==> src/rtl/loopback_ref_fifo.sv <==
// Reference FIFO holding transmitted beats until their looped-back copy arrives.
// Caller guarantees Push only when !Full or Pop, and Pop only when !Empty.
module loopback_ref_fifo #(
  parameter int DATA_W = 1,
  parameter int DEPTH  = 32
) (
  input  logic              Clk,
  input  logic              Reset_n,
  input  logic              Clear,
  input  logic              Push,
  input  logic              Pop,
  input  logic [DATA_W-1:0] Wdata,
  output logic [DATA_W-1:0] Rdata,
  output logic              Full,
  output logic              Empty
);

  localparam int AW    = $clog2(DEPTH);
  localparam int CNT_W = AW + 1;

  logic [DATA_W-1:0] mem [DEPTH];
  logic [AW-1:0]     wr_ptr;
  logic [AW-1:0]     rd_ptr;
  logic [CNT_W-1:0]  count;

  // Pointers wrap naturally because DEPTH is a power of two.
  always_ff @(posedge Clk or negedge Reset_n) begin
    if (!Reset_n) begin
      wr_ptr <= '0;
      rd_ptr <= '0;
      count  <= '0;
    end else if (Clear) begin
      wr_ptr <= '0;
      rd_ptr <= '0;
      count  <= '0;
    end else begin
      if (Push) wr_ptr <= wr_ptr + AW'(1);
      if (Pop)  rd_ptr <= rd_ptr + AW'(1);
      case ({Push, Pop})
        2'b10:   count <= count + CNT_W'(1);
        2'b01:   count <= count - CNT_W'(1);
        default: count <= count;
      endcase
    end
  end

  always_ff @(posedge Clk) begin
    if (Push) mem[wr_ptr] <= Wdata;
  end

  assign Rdata = mem[rd_ptr];
  assign Full  = (count == CNT_W'(DEPTH));
  assign Empty = (count == '0);

endmodule

==> config.mk <==
export PLATFORM = asap7
export DESIGN_NAME = loopback_ref_fifo
export DESIGN_NICKNAME = d
export VERILOG_FILES = /design/src/rtl/loopback_ref_fifo.sv
export SDC_FILE = /design/constraint.sdc
export NUM_CORES = 1
export LEC_CHECK = 0
export BUFFER_PORTS_ARGS = -buffer_cell BUFx2_ASAP7_75t_R
export CAP_MARGIN = 30
export CORE_ASPECT_RATIO = 0.9
export CORE_MARGIN = 0.5
export CORE_UTILIZATION = 45
export CORNER = WC
export CTS_CLUSTER_SIZE = 8
export DETAILED_ROUTE_END_ITERATION = 10
export PLACE_DENSITY = 0.73
export SYNTH_ARGS = -nofsm -noshare
export SYNTH_HDL_FRONTEND = slang
export SYNTH_SLANG_ARGS = --single-unit
==> constraint.sdc <==
# times in ps, capacitances in fF
create_clock -name Clk -period 730 [get_ports Clk]
set_input_delay 73 -clock Clk [delete_from_list [all_inputs] [get_ports Clk]]
set_output_delay 73 -clock Clk [all_outputs]
set_load 5 [all_outputs]
## Word level (Yosys, flattened, before mapping)

Memories as Yosys holds them, arrays and structs flattened.
Index checks and enable logic that the tools add are counted.

| operators by class | value |
|---|---|
| add/sub/neg operators | 4 |
| bitwise operators | 0 |
| eq/ne operators | 3 |
| div/mod/pow operators | 0 |
| $mul | 0 |
| reductions and logical operators | 4 |
| $lt $le $gt $ge | 0 |
| multiplexer cells | 8 |
| shift-type cells | 0 |

Operators by type and width:

| kind | count |
|---|---|
| 2-to-1 mux 5 bit | 4 |
| case mux 6 bit (2 select lines) | 1 |
| adder 5 x 1 -> 5 bit (second input constant) | 2 |
| adder 6 x 1 -> 6 bit (second input constant) | 1 |
| == test 6 bit (second input constant) | 1 |
| zero test 6 bit | 1 |
| 2-to-1 mux 6 bit | 1 |
| subtractor 6 x 1 -> 6 bit (second input constant) | 1 |
| nonzero test 2 bit | 2 |
| nonzero test 3 bit | 1 |
| == test 2 x 1 -> 1 bit (second input constant) | 1 |
| == test 2 bit (second input constant) | 1 |
| 2-to-1 mux 1 bit | 2 |

| storage, ports and cells | value |
|---|---|
| memory bits (read-only) | 0 |
| bits of input ports | 6 |
| memories | 1 |
| flip-flop bits (word level) | 16 |
| bits in latches | 0 |
| word-level logic and storage cells | 23 |
| output and inout port bits | 3 |
| RAM bits | 32 |

Memory list:

| memory | depth | bits a word | rd ports | clocked after memory_dff | wr ports | RTL line | source |
|---|---|---|---|---|---|---|---|
| mem | 32 | 1 | 1 | 0 | 1 | 21 | `logic [DATA_W-1:0] mem [DEPTH];` |

## Longest topological paths before layout

Gate-level depths: netlist of run 1.

| logic depth | value |
|---|---|
| depth after elaboration | 3 |
| gate-level depth with buffers | 8 |
| mapped depth without buffers | 8 |

## Least setup slack after synthesis of run 1

OpenSTA, ideal clock, no wires.

| timing path | value |
|---|---|
| path type | register to output |
| start point | reg rd_ptr[1] |
| end point | out Rdata |
| setup slack | 283.2 ps |
| arrival time | 373.8 ps |
| cell stages (with the launch flop) | 7 |
| data required time | 657.0 ps |
| path buffers | 1 |
| cell sequence | DFFASRHQNx1 BUFx3 NAND2x1 OA211x2 OR3x1 AND4x1 OR4x1 |

| on the way | value |
|---|---|
| word-level cells in the longest chain between the ends | 1 |

RTL lines:

| what | RTL line | source |
|---|---|---|
| start, declared | 23 | `logic [AW-1:0] rd_ptr;` |
| start signal, assigned | 38 | `if (Pop) rd_ptr <= rd_ptr + AW'(1);` |
| memory (32 x 1 bit) | -- |  |
| end, declared | 13 | `output logic [DATA_W-1:0] Rdata,` |

Every way passes these cells.

## Worst setup path in the final report of run 1

| timing path | value |
|---|---|
| start point | reg rd_ptr[2] |
| end point | out Rdata |

The elaborated chain is that of the path after synthesis.

==> run metrics, run 1 <==
status completed; Pleak 466 nW; VDD IR max 0.831 mV; crit start category flop; FMAX about 1600 MHz; Vias/cell 6.77; Worst slew margin 44.9%; CTS tree done; detailed-route via count 2,686; crit-path cells INVx1 -> OA211x2 -> OR3x1 -> AND4x1 -> OR4x1 -> BUFx2; count of pins over their slew limit 0; Post-CTS Setup Bufs 0; Max clock buf depth 2; antenna viol nets, final 0; WL M3 roughly 330 µm; Ys Warns 1; CORE AREA 84.9 µm²; R2R Path Start count[1]$_DFFE_PN0P_; Final setup viols 0; IO buf count 8; CP endpoint kind primary output; Die Wd between 10 and 15 µm; worst-path maximum fanout 12; post-synthesis sequential area ratio 38.6%; Synth Flop Type DFFHQNx1; Diodes inserted 0; simple-gate share of the synthesized area 32.5%; DR top layer M5; clock slew at the register clock pins of the worst setup and hold paths 69 ps; post-synthesis compound-gate area fraction 16.2%; Rows 32; maxcap violations 0; GRT Total Usage 7.85%; number of nets in the layout 339; starting utilization of the core area 46.9%; count of state elements after synthesis 48; period utilisation layout 85.1%; CTS H-Tree Depth 2; initial detailed-routing violation count 52; Tightest Pin Transition 176 ps; Final Hold Fails 0; area of the mapped netlist 39.8 µm²; area growth from synthesis to layout 5.42%; Adder-Cell Fraction of Synth Area 0.512%; XOR/XNOR Fraction of Synth Area between 3 and 4%; Root Buffer BUFx2; number of global-route vias before repair 2,428; Avg Inst Size Synth 0.125 µm²; later-pin clock latency in the skew report 85 ps; R2R cell count 7; Layout Cells excl Fill 397; Tmin final 621 ps; WL per Instance 1.71 µm; R2R setup slack 293 ps; layout cell share with drive strength beyond 1 27.0%; Tightest Hold Check Type input port to asynchronous set/reset pin; CTS buffer count 5; unrepaired setup endpoints after global routing false; CP max stage cell DFFASRHQNx1; P per Cell Area 2810 nW/µm²; final setup TNS 0 ps; WP data arrival 548 ps; TritonCTS Sinks 48; Placed Cells 387; wl on M2 299 µm; drt pass-1 iters 4; largest net degree at the start of global routing 33; Post-route DRC 0; Die Span Y roughly 10 µm; Congestion Overflow GR 0; CP max stage delay approximately 150 ps; Critical Path RT 657 ps; Synth Instances 318; largest family of logic cells by synthesized area simple AND/OR/NAND/NOR gates; Post-synth ARST share 33.3%; die area 108 µm²; kind of critical path flop to primary output; Final GP Congestion 0.548; first-pass GRT wire length 1110 µm; Unique masters post-synth 26; Routed WL 678 µm; Worst Skew about 9.5 ps; r2r endpoint count[4]$_DFFE_PN0P_; IO Pins 9; Routed M4 length 37 µm; HPWL after DPL 488 µm
## metrics by stage
step	worst slack, ps	util [%]	total power [mW]	hold slack, ps	instance area (µm²)
final	109	49.5	0.118	7.54	42.0
after global routing	92.5	49.5	0.121	5.79	42.0
after CTS	112	49.5	0.118	7.96	42.0
after detailed placement	219	48.4	0.0884	95.6	41.1
after global placement	223	48.4	0.0881	94.7	41.1
after floorplan	283	-	0.0864	44.8	40.5
## per-layer routing
layer / vias up / GRT usage [%]
M3: 103 / 15.4
M1: 1072 / -
M5: 0 / 1.48
M6: 0 / 0
M2: 1500 / 19.5
M7: - / 0
M4: 11 / 1.76
## synth_stat cells (all sizes together) (12+ instances only)
cell,n,area [µm²]
DFFHQN,32,9.33
NOR2,12,1.05
INV,33,1.44
AND2,19,1.66
AO21,17,1.49
AND3,30,2.62
NAND2,34,2.97
OA21,14,1.43
OA211,18,2.10
DFFASRHQN,16,6.07
BUF,19,1.90
OR3,29,2.54
## state kept, by name, indices dropped and copies added, names as in the netlist
register  flops
rd_ptr        5
wr_ptr        5
mem          32
count         6
## worst max-delay path: cells and delay by family (launching register included)
kind	cells	cell delay, ps
flops	1	148
compound gates	1	76
simple gates	3	134
buf+inv	2	105
## power breakdown
part           internal, mW  total (mW)  switching [mW]
sequential           0.0579      0.0615         0.00345
clock                0.0121      0.0316          0.0195
combinational        0.0121      0.0250          0.0126
total                0.0820       0.118          0.0356
## layout by cell type, fill, tap and decap left out, drive strengths merged, types with 16 or more instances in the layout
master / Yosys / routed
TIEHI: 1 / 16
BUF: 19 / 19
OA211: 18 / 18
DFFASRHQN: 16 / 16
INV: 33 / 33
AND3: 30 / 30
NAND2: 34 / 34
DFFHQN: 32 / 32
AO21: 17 / 17
AND2: 19 / 19
OR3: 29 / 29
## kinds of logic (layout without fill, tap and decap cells)
family | Yosys count | in the layout
simple gates | 146 | 146
compound gates | 61 | 61
buf+inv | 52 | 52
flops | 48 | 48
xor+xnor | 9 | 9
fa+ha+maj | 1 | 1
other cells | 1 | 16
## cell type report
class	count	area [µm²]
clock buffers	8	0.729
inverters	33	1.44
fillers	454	42.9
repair buffers	11	0.802
flip-flops and latches	48	15.4
multi-input cells	217	21.1
tie cells	16	0.700
well taps	64	1.87
## worst max-delay path by stage
stage / startpoint / endpoint / slack (ps) / cells past startpoint
floorplan: rd_ptr[1]$_DFFE_PN0P_ / Rdata / 283 / 6
global placement: rd_ptr[0]$_DFFE_PN0P_ / Rdata / 223 / 7
detailed placement: rd_ptr[2]$_DFFE_PN0P_ / Rdata / 219 / 6
CTS: rd_ptr[2]$_DFFE_PN0P_ / Rdata / 112 / 6
global route: rd_ptr[0]$_DFFE_PN0P_ / Rdata / 92 / 7
finish: rd_ptr[2]$_DFFE_PN0P_ / Rdata / 109 / 6
## what timing repair did
item / in CTS / in global routing
hold buffers: 2 / 0
hold endpoints to repair: 17 / 0
resized for setup: 0 / 0
Note: power is estimated with default switching activity, not from simulation.
==> run 2, diff against run 1 <==
- ABC_AREA: default -> 1
==> run 2 against run 1 <==
Compared with the run above: combinational power increased by 41%; area after synthesis increased by 5.4%; final cell count increased by 2.5%; via count decreased by 0.19%; sequential share of layout area decreased by 1.7 points; clock power increased by 2%; clock skew increased by 0.77 ps; sequential power increased by 4.7%.
==> run metrics, run 2 <==
max reg flops 32 (unchanged); Congestion Overflow GR 0 (unchanged); number of nets in the layout 347 (+2.4%); unrepaired setup endpoints after global routing false; count of state elements after synthesis 48 (unchanged); Tightest Hold Check Type input port to asynchronous set/reset pin; VDD IR max 1.28 mV (+54%); cell family with most CP delay flip-flops; IO buf count 8 (unchanged); Synth Flop Type DFFHQNx1; Vias/cell 6.59 (-2.6%); first-pass GRT wire length 1180 µm (+6.0%); cell taking the most area after synthesis DFFHQNx1; Commonest cells post-synth NAND2x1, OA21x2, DFFHQNx1, NOR2x1; die area 114 µm² (+4.9%); Tightest Pin Transition 220 ps (+43.3 ps); Critical Path RT 657 ps (about the same); Final Hold Fails 0 (unchanged); wl on M2 316 µm (+5.7%); WL per Instance 1.73 µm (+1.6%); Diodes inserted 0 (unchanged); crit-path cells INVx3 -> OR3x1 -> NAND2x1 -> OAI21x1 -> NOR2x1 -> OAI21x1 -> NAND2x1 -> BUFx2; period utilisation layout 89.6% (+4.5 points); Final GP Congestion 0.565 (+3.2%); CTS H-Tree Depth 2 (unchanged); clock slew at the register clock pins of the worst setup and hold paths 70 ps (about the same); HPWL after DPL 500 µm (+2.6%); final setup TNS 0 ps (unchanged); most frequent cell after synthesis NAND2x1; CORE AREA 90.0 µm² (+6.0%); CP max stage delay 192 ps (+44 ps); layout cell share with drive strength beyond 1 22.0% (-5.0 points); Die Span Y 10.2 µm (+2.4%); maxcap violations 0 (unchanged); Post-route DRC 0 (unchanged); r2r endpoint rd_ptr[3]$_DFFE_PN0P_; area of the mapped netlist 42.0 µm² (+5.4%); CTS buffer count 5 (unchanged); Post-DP Area 43.3 µm² (+5.2%); number of global-route vias before repair 2,565 (+5.6%); dominant cells by area after synthesis DFFHQNx1, DFFASRHQNx1, NAND2x1, OA21x2, NOR2x1; Post-synth ARST share 33.3% (unchanged); Final setup viols 0 (unchanged); IO Pins 9 (unchanged); FMAX 1530 MHz (-5.0%); WL M3 341 µm (+2.4%); register area 15.4 µm² (unchanged); later-pin clock latency in the skew report 88 ps (+2 ps); worst-path maximum fanout 16 (+4); kind of critical path flop to primary output; Design Area, Final 44.1 µm² (+5.0%); area growth from synthesis to layout 5.04%; Largest regs mem (32), count (6); starting utilization of the core area 46.7% (-0.26 points); footprint of the multi-input gates 23.3 µm² (+10%); R2R setup slack 275 ps (-18 ps); # fillers 475 (+4.6%); Die Wd 11.2 µm (+2.4%); antenna viol nets, final 0 (unchanged); Max clock buf depth 2 (unchanged); commonest non-fill, non-tap cell in the layout NAND2x1; Routed M4 length 37 µm (unchanged); initial detailed-routing violation count 90 (+73%); Synth top area share 22.2% (-1.2 points); CP max stage cell DFFASRHQNx1; Worst slew margin 31.4% (-14 points); R2R cell count 5 (-2); Avg Inst Size Synth 0.128 µm² (+2.5%); WP data arrival 581 ps (+33 ps); detailed-route via count 2,681 (-0.19%); Routed WL 706 µm (+4.1%); status completed; drt pass-1 iters 2 (-2); count of pins over their slew limit 0 (unchanged); largest register by flop count mem; GRT Total Usage 8.27% (+0.42 points); Rows 33 (+3.1%); P per Cell Area 2990 nW/µm² (+6.4%); CTS tree done; crit start category flop; R2R Path Start rd_ptr[0]$_DFFE_PN0P_; commonest non-fill, non-tap cells in the layout NAND2x1, OA21x2, DFFHQNx1; Root Buffer BUFx2; Worst Skew 10.2 ps (+0.770 ps); Unique masters post-synth 37 (+42%); TritonCTS Sinks 48 (unchanged); post-synthesis sequential area ratio 36.7% (-2.0 points); CP endpoint kind primary output; Tmin final 654 ps (+32.9 ps); crit path buf inv count 2 (unchanged); Ys Warns 1 (unchanged); Synth Instances 327 (+2.8%); largest net degree at the start of global routing 32 (-3.0%); Pleak 476 nW (+2.0%); CTS resizes 0 (unchanged)
[run 2: how the worst max path moves through the flow]
| stage | slack [ps] | cells after the start | start | to |
|---|---|---|---|---|
| final | 76 | 8 | rd_ptr[0]$_DFFE_PN0P_ | Rdata |
| after global routing | 51 | 8 | rd_ptr[0]$_DFFE_PN0P_ | Rdata |
| after CTS | 76 | 8 | rd_ptr[0]$_DFFE_PN0P_ | Rdata |
| after detailed placement | 185 | 8 | rd_ptr[0]$_DFFE_PN0P_ | Rdata |
| after global placement | 195 | 8 | rd_ptr[0]$_DFFE_PN0P_ | Rdata |
| after floorplan | 300 | 8 | rd_ptr[0]$_DFFE_PN0P_ | Rdata |
[run 2: layout make-up]
cell class                      instances  area share [%]
Inverter                               27            3.21
Clock inverter                          1           0.165
Tie cell                               16            1.59
Tap cell                               66            4.36
Sequential cell                        48            34.9
Timing Repair Buffer                    9            1.49
Multi-Input combinational cell        233            52.7
Clock buffer                            7            1.55
[run 2: per-layer routing]
metal / vias up / track usage [%] / share of wire, %
M6: 0 / 0 / 0
M1: 1075 / - / -
M4: 13 / 1.97 / 5.2
M2: 1517 / 20.8 / 45
M7: - / 0 / 0
M5: 0 / 1.74 / 1.4
M3: 76 / 15.9 / 48
[run 2: what timing repair did]
item	4_1_cts	5_1_grt
hold buffers	1	0
setup buffers	0	0
endpoints found under the setup margin	0	0
endpoints found under the hold margin	16	0
[run 2: metrics by stage]
step	cells	util [%]	setup slack [ps]	power, mW	hold slack (ps)
final	407	49.0	75.8	0.132	5.19
after global routing	407	49.0	50.6	0.136	3.95
after CTS	407	49.0	75.6	0.132	6.27
after detailed placement	398	48.1	185	0.102	96.7
after global placement	398	48.1	195	0.101	94.9
after floorplan	342	-	300	0.0989	44.8
[run 2: power breakdown]
| part | internal (mW) | switching, mW | total [mW] | leakage, nW |
|---|---|---|---|---|
| combinational | 0.0153 | 0.0197 | 0.0353 | 327 |
| clock | 0.0125 | 0.0198 | 0.0323 | 11.9 |
| sequential | 0.0597 | 0.00449 | 0.0644 | 137 |
| total | 0.0875 | 0.0439 | 0.132 | 476 |
[run 2: cell families after synthesis]
kind of cell | count (synthesis) | share of synthesized area, %
compound gates | 90 | 22.7
xor+xnor | 5 | 1.98
fa+ha+maj | 1 | 0.486
buf+inv | 45 | 7.85
flops | 48 | 36.7
other cells | 1 | 0.104
simple gates | 137 | 30.2
[run 2: worst reg2reg max path: cells and delay by family, from the launching register on]
kind / cells / stage delay (ps)
flops: 1 / 188
simple gates: 4 / 162
buf+inv: 1 / 88
==> run 3, diff against run 2 <==
- ABC_AREA: 1 -> default
- CTS_BUF_LIST: default -> BUFx16f_ASAP7_75t_R
- clock period: 730 -> 630 ps (I/O delays scaled with it)
==> run 3 against run 2 <==
Compared with the run above: design area is 2.6% lower; clock power increased by 120%; non-clock buffer count stayed put; combinational power shrank 19%; register-to-register slack lost 79 ps; hold slack better by 15 ps; clock-buffer cell count fell by 2; clock skew shrank 7.5 ps; sequential power is 12% higher; critical path depth decreased by 2; global-route usage fell by 0.35 points; first-iteration DRC count fell by 13%; highest routed layer unchanged.
==> run metrics, run 3 (synthesized netlist as in run 1, its figures left out) <==
status completed; maxcap violations 0 (unchanged); CORE AREA 84.9 µm² (-5.6%); wl on M2 275 µm (-13%); WP data arrival 501 ps (-80 ps); Largest regs mem (32), count (6); WL M3 320 µm (-6.2%); net switching power figure 0.0457 mW (+4.0%); Logic pwr share 16.6% (-10 points); Root Buffer BUFx16f; P per Cell Area 4010 nW/µm² (+34%); first-pass GRT wire length 1100 µm (-6.3%); pre-CTS setup slack 132 ps (-53.7 ps); CP max stage delay 134 ps (-58 ps); Worst Skew 2.69 ps (-7.53 ps); CTS tree done; Die Span Y 9.93 µm (-2.3%); detailed-route via count 2,632 (-1.8%); HPWL after DPL 475 µm (-5.0%); count of pins over their slew limit 0 (unchanged); final worst setup slack 66.3 ps (-9.55 ps); Design Area, Final 42.9 µm² (-2.6%); Critical Path RT 567 ps (-90 ps); Critical Path Source rd_ptr[2]$_DFFE_PN0P_; Crit path depth 6 (-2); FMAX 1770 MHz; CTS Hold Bufs 0 (-1); Post-route DRC 0 (unchanged); Final Hold Fails 0 (unchanged); cell family with most CP delay flip-flops; area growth from synthesis to layout 7.76%; R2R cell count 7 (+2); CTS buffer count 5 (unchanged); die area 108 µm² (-4.6%); CTS resizes 0 (unchanged); Congestion Overflow GR 0 (unchanged); Switching Share 26.5% (-6.8 points); layout cell share with drive strength beyond 1 26.3% (+4.3 points); Post-DP Area 41.1 µm² (-4.9%); kind of critical path flop to primary output; IO Pins 9 (unchanged); GRT Total Usage 7.92% (-0.35 points); r2r endpoint count[4]$_DFFE_PN0P_; crit-path cells INVx1 -> OA211x2 -> OR3x1 -> AND4x1 -> OR4x1 -> BUFx2; Critical path destination Rdata; Tightest Pin Transition 177 ps (-42.6 ps); Vias/cell 6.66 (+1.2%); CTS H-Tree Depth 2 (unchanged); later-pin clock latency in the skew report 56 ps (-32 ps); Diodes inserted 0 (unchanged); Tightest Hold Check Type input port to asynchronous set/reset pin; largest register by flop count mem; WL per Instance 1.67 µm (-3.5%); unrepaired setup endpoints after global routing false; R2R setup slack 196 ps (-79 ps); number of global-route vias before repair 2,369 (-7.6%); largest net degree at the start of global routing 33 (+3.1%); Final GP Congestion 0.554 (-1.9%); crit path buf inv count 2 (unchanged); max reg flops 32 (unchanged); Worst slew margin 44.7% (+13 points); commonest non-fill, non-tap cells in the layout INVx1, NAND2x1, DFFHQNx1; clock slew at the register clock pins of the worst setup and hold paths 17 ps (-53 ps); final setup TNS 0 ps (unchanged); Post-CTS Setup Bufs 0 (unchanged); worst-path maximum fanout 12 (-4); initial detailed-routing violation count 78 (-13%); period utilisation layout 89.5%; R2R Path Start count[0]$_DFFE_PN0P_; clock network power share 41.4% (+17 points); Max clock buf depth 2 (unchanged); VDD IR max 1.78 mV (+39%); number of nets in the layout 337 (-2.9%); Routed M4 length 57 µm (+54%); drt pass-1 iters 4 (+2); antenna viol nets, final 0 (unchanged); Die Wd 10.9 µm (-2.4%); Rows 32 (-3.0%); CP max stage cell DFFASRHQNx1; TritonCTS Sinks 48 (unchanged); Routed WL 661 µm (-6.4%); crit start category flop; Int Power 0.126 mW (+44%); IO buf count 8 (unchanged); CP endpoint kind primary output; Tmin final 564 ps; Pleak 492 nW (+3.4%); Final setup viols 0 (unchanged); Flop pwr share 41.9% (-6.9 points); starting utilization of the core area 46.9% (+0.26 points)
[run 3: stage by stage]
stage / instances / utilization [%] / total power [mW] / hold slack, ps
2_1_floorplan: 333 / - / 0.100 / 34.8
3_3_place_gp: 387 / 48.5 / 0.102 / 85.2
3_5_place_dp: 387 / 48.5 / 0.102 / 85.5
4_1_cts: 395 / 50.6 / 0.173 / 22.3
5_1_grt: 395 / 50.6 / 0.177 / 23.7
6_report: 395 / 50.6 / 0.172 / 20.6
[run 3: area by class of cell]
| type | instances | area, µm² |
|---|---|---|
| Clock buffer | 5 | 1.60 |
| Multi-Input combinational cell | 217 | 21.1 |
| Tap cell | 64 | 1.87 |
| Fill cell | 438 | 42.0 |
| Timing Repair Buffer | 9 | 0.671 |
| Inverter | 33 | 1.44 |
| Tie cell | 16 | 0.700 |
| Sequential cell | 48 | 15.4 |
| Clock inverter | 3 | 0.190 |
[run 3: how the worst min path moves through the flow]
stage                     slack [ps]  cells after the start               endpoint
final                             21                      1   count[2]$_DFFE_PN0P_
after floorplan                   35                      0   count[0]$_DFFE_PN0P_
after global routing              24                      1   count[2]$_DFFE_PN0P_
after detailed placement          85                      2  wr_ptr[0]$_DFFE_PN0P_
after CTS                         22                      1   count[2]$_DFFE_PN0P_
after global placement            85                      2  wr_ptr[0]$_DFFE_PN0P_
[run 3: worst reg2reg max path, stage by stage (launching register included)]
cell and delay (ps):
DFFASRHQNx1 107, INVx1 44, FAx1 56, INVx1 29, OA211x2 58, OA21x2 38, XNOR2x2 43, AND2x2 29
[run 3: per-layer routing]
layer  vias to the layer above  part of all wire (%)  GRT usage [%]
M4                          12                   8.6           2.13
M1                        1068                     -              -
M7                           -                     0              0
M3                         132                    48           15.4
M2                        1420                    42           19.6
M6                           0                     0              0
M5                           0                   1.1           1.48
[run 3: power groups by stage]
stage          Sequential [mW]  Combinational, mW  Clock, mW
3_5_place_dp            0.0737             0.0286          0
5_1_grt                 0.0725             0.0301     0.0740
4_1_cts                 0.0722             0.0287     0.0716
3_3_place_gp            0.0736             0.0284          0
6_report                0.0722             0.0286     0.0714
2_1_floorplan           0.0729             0.0271          0
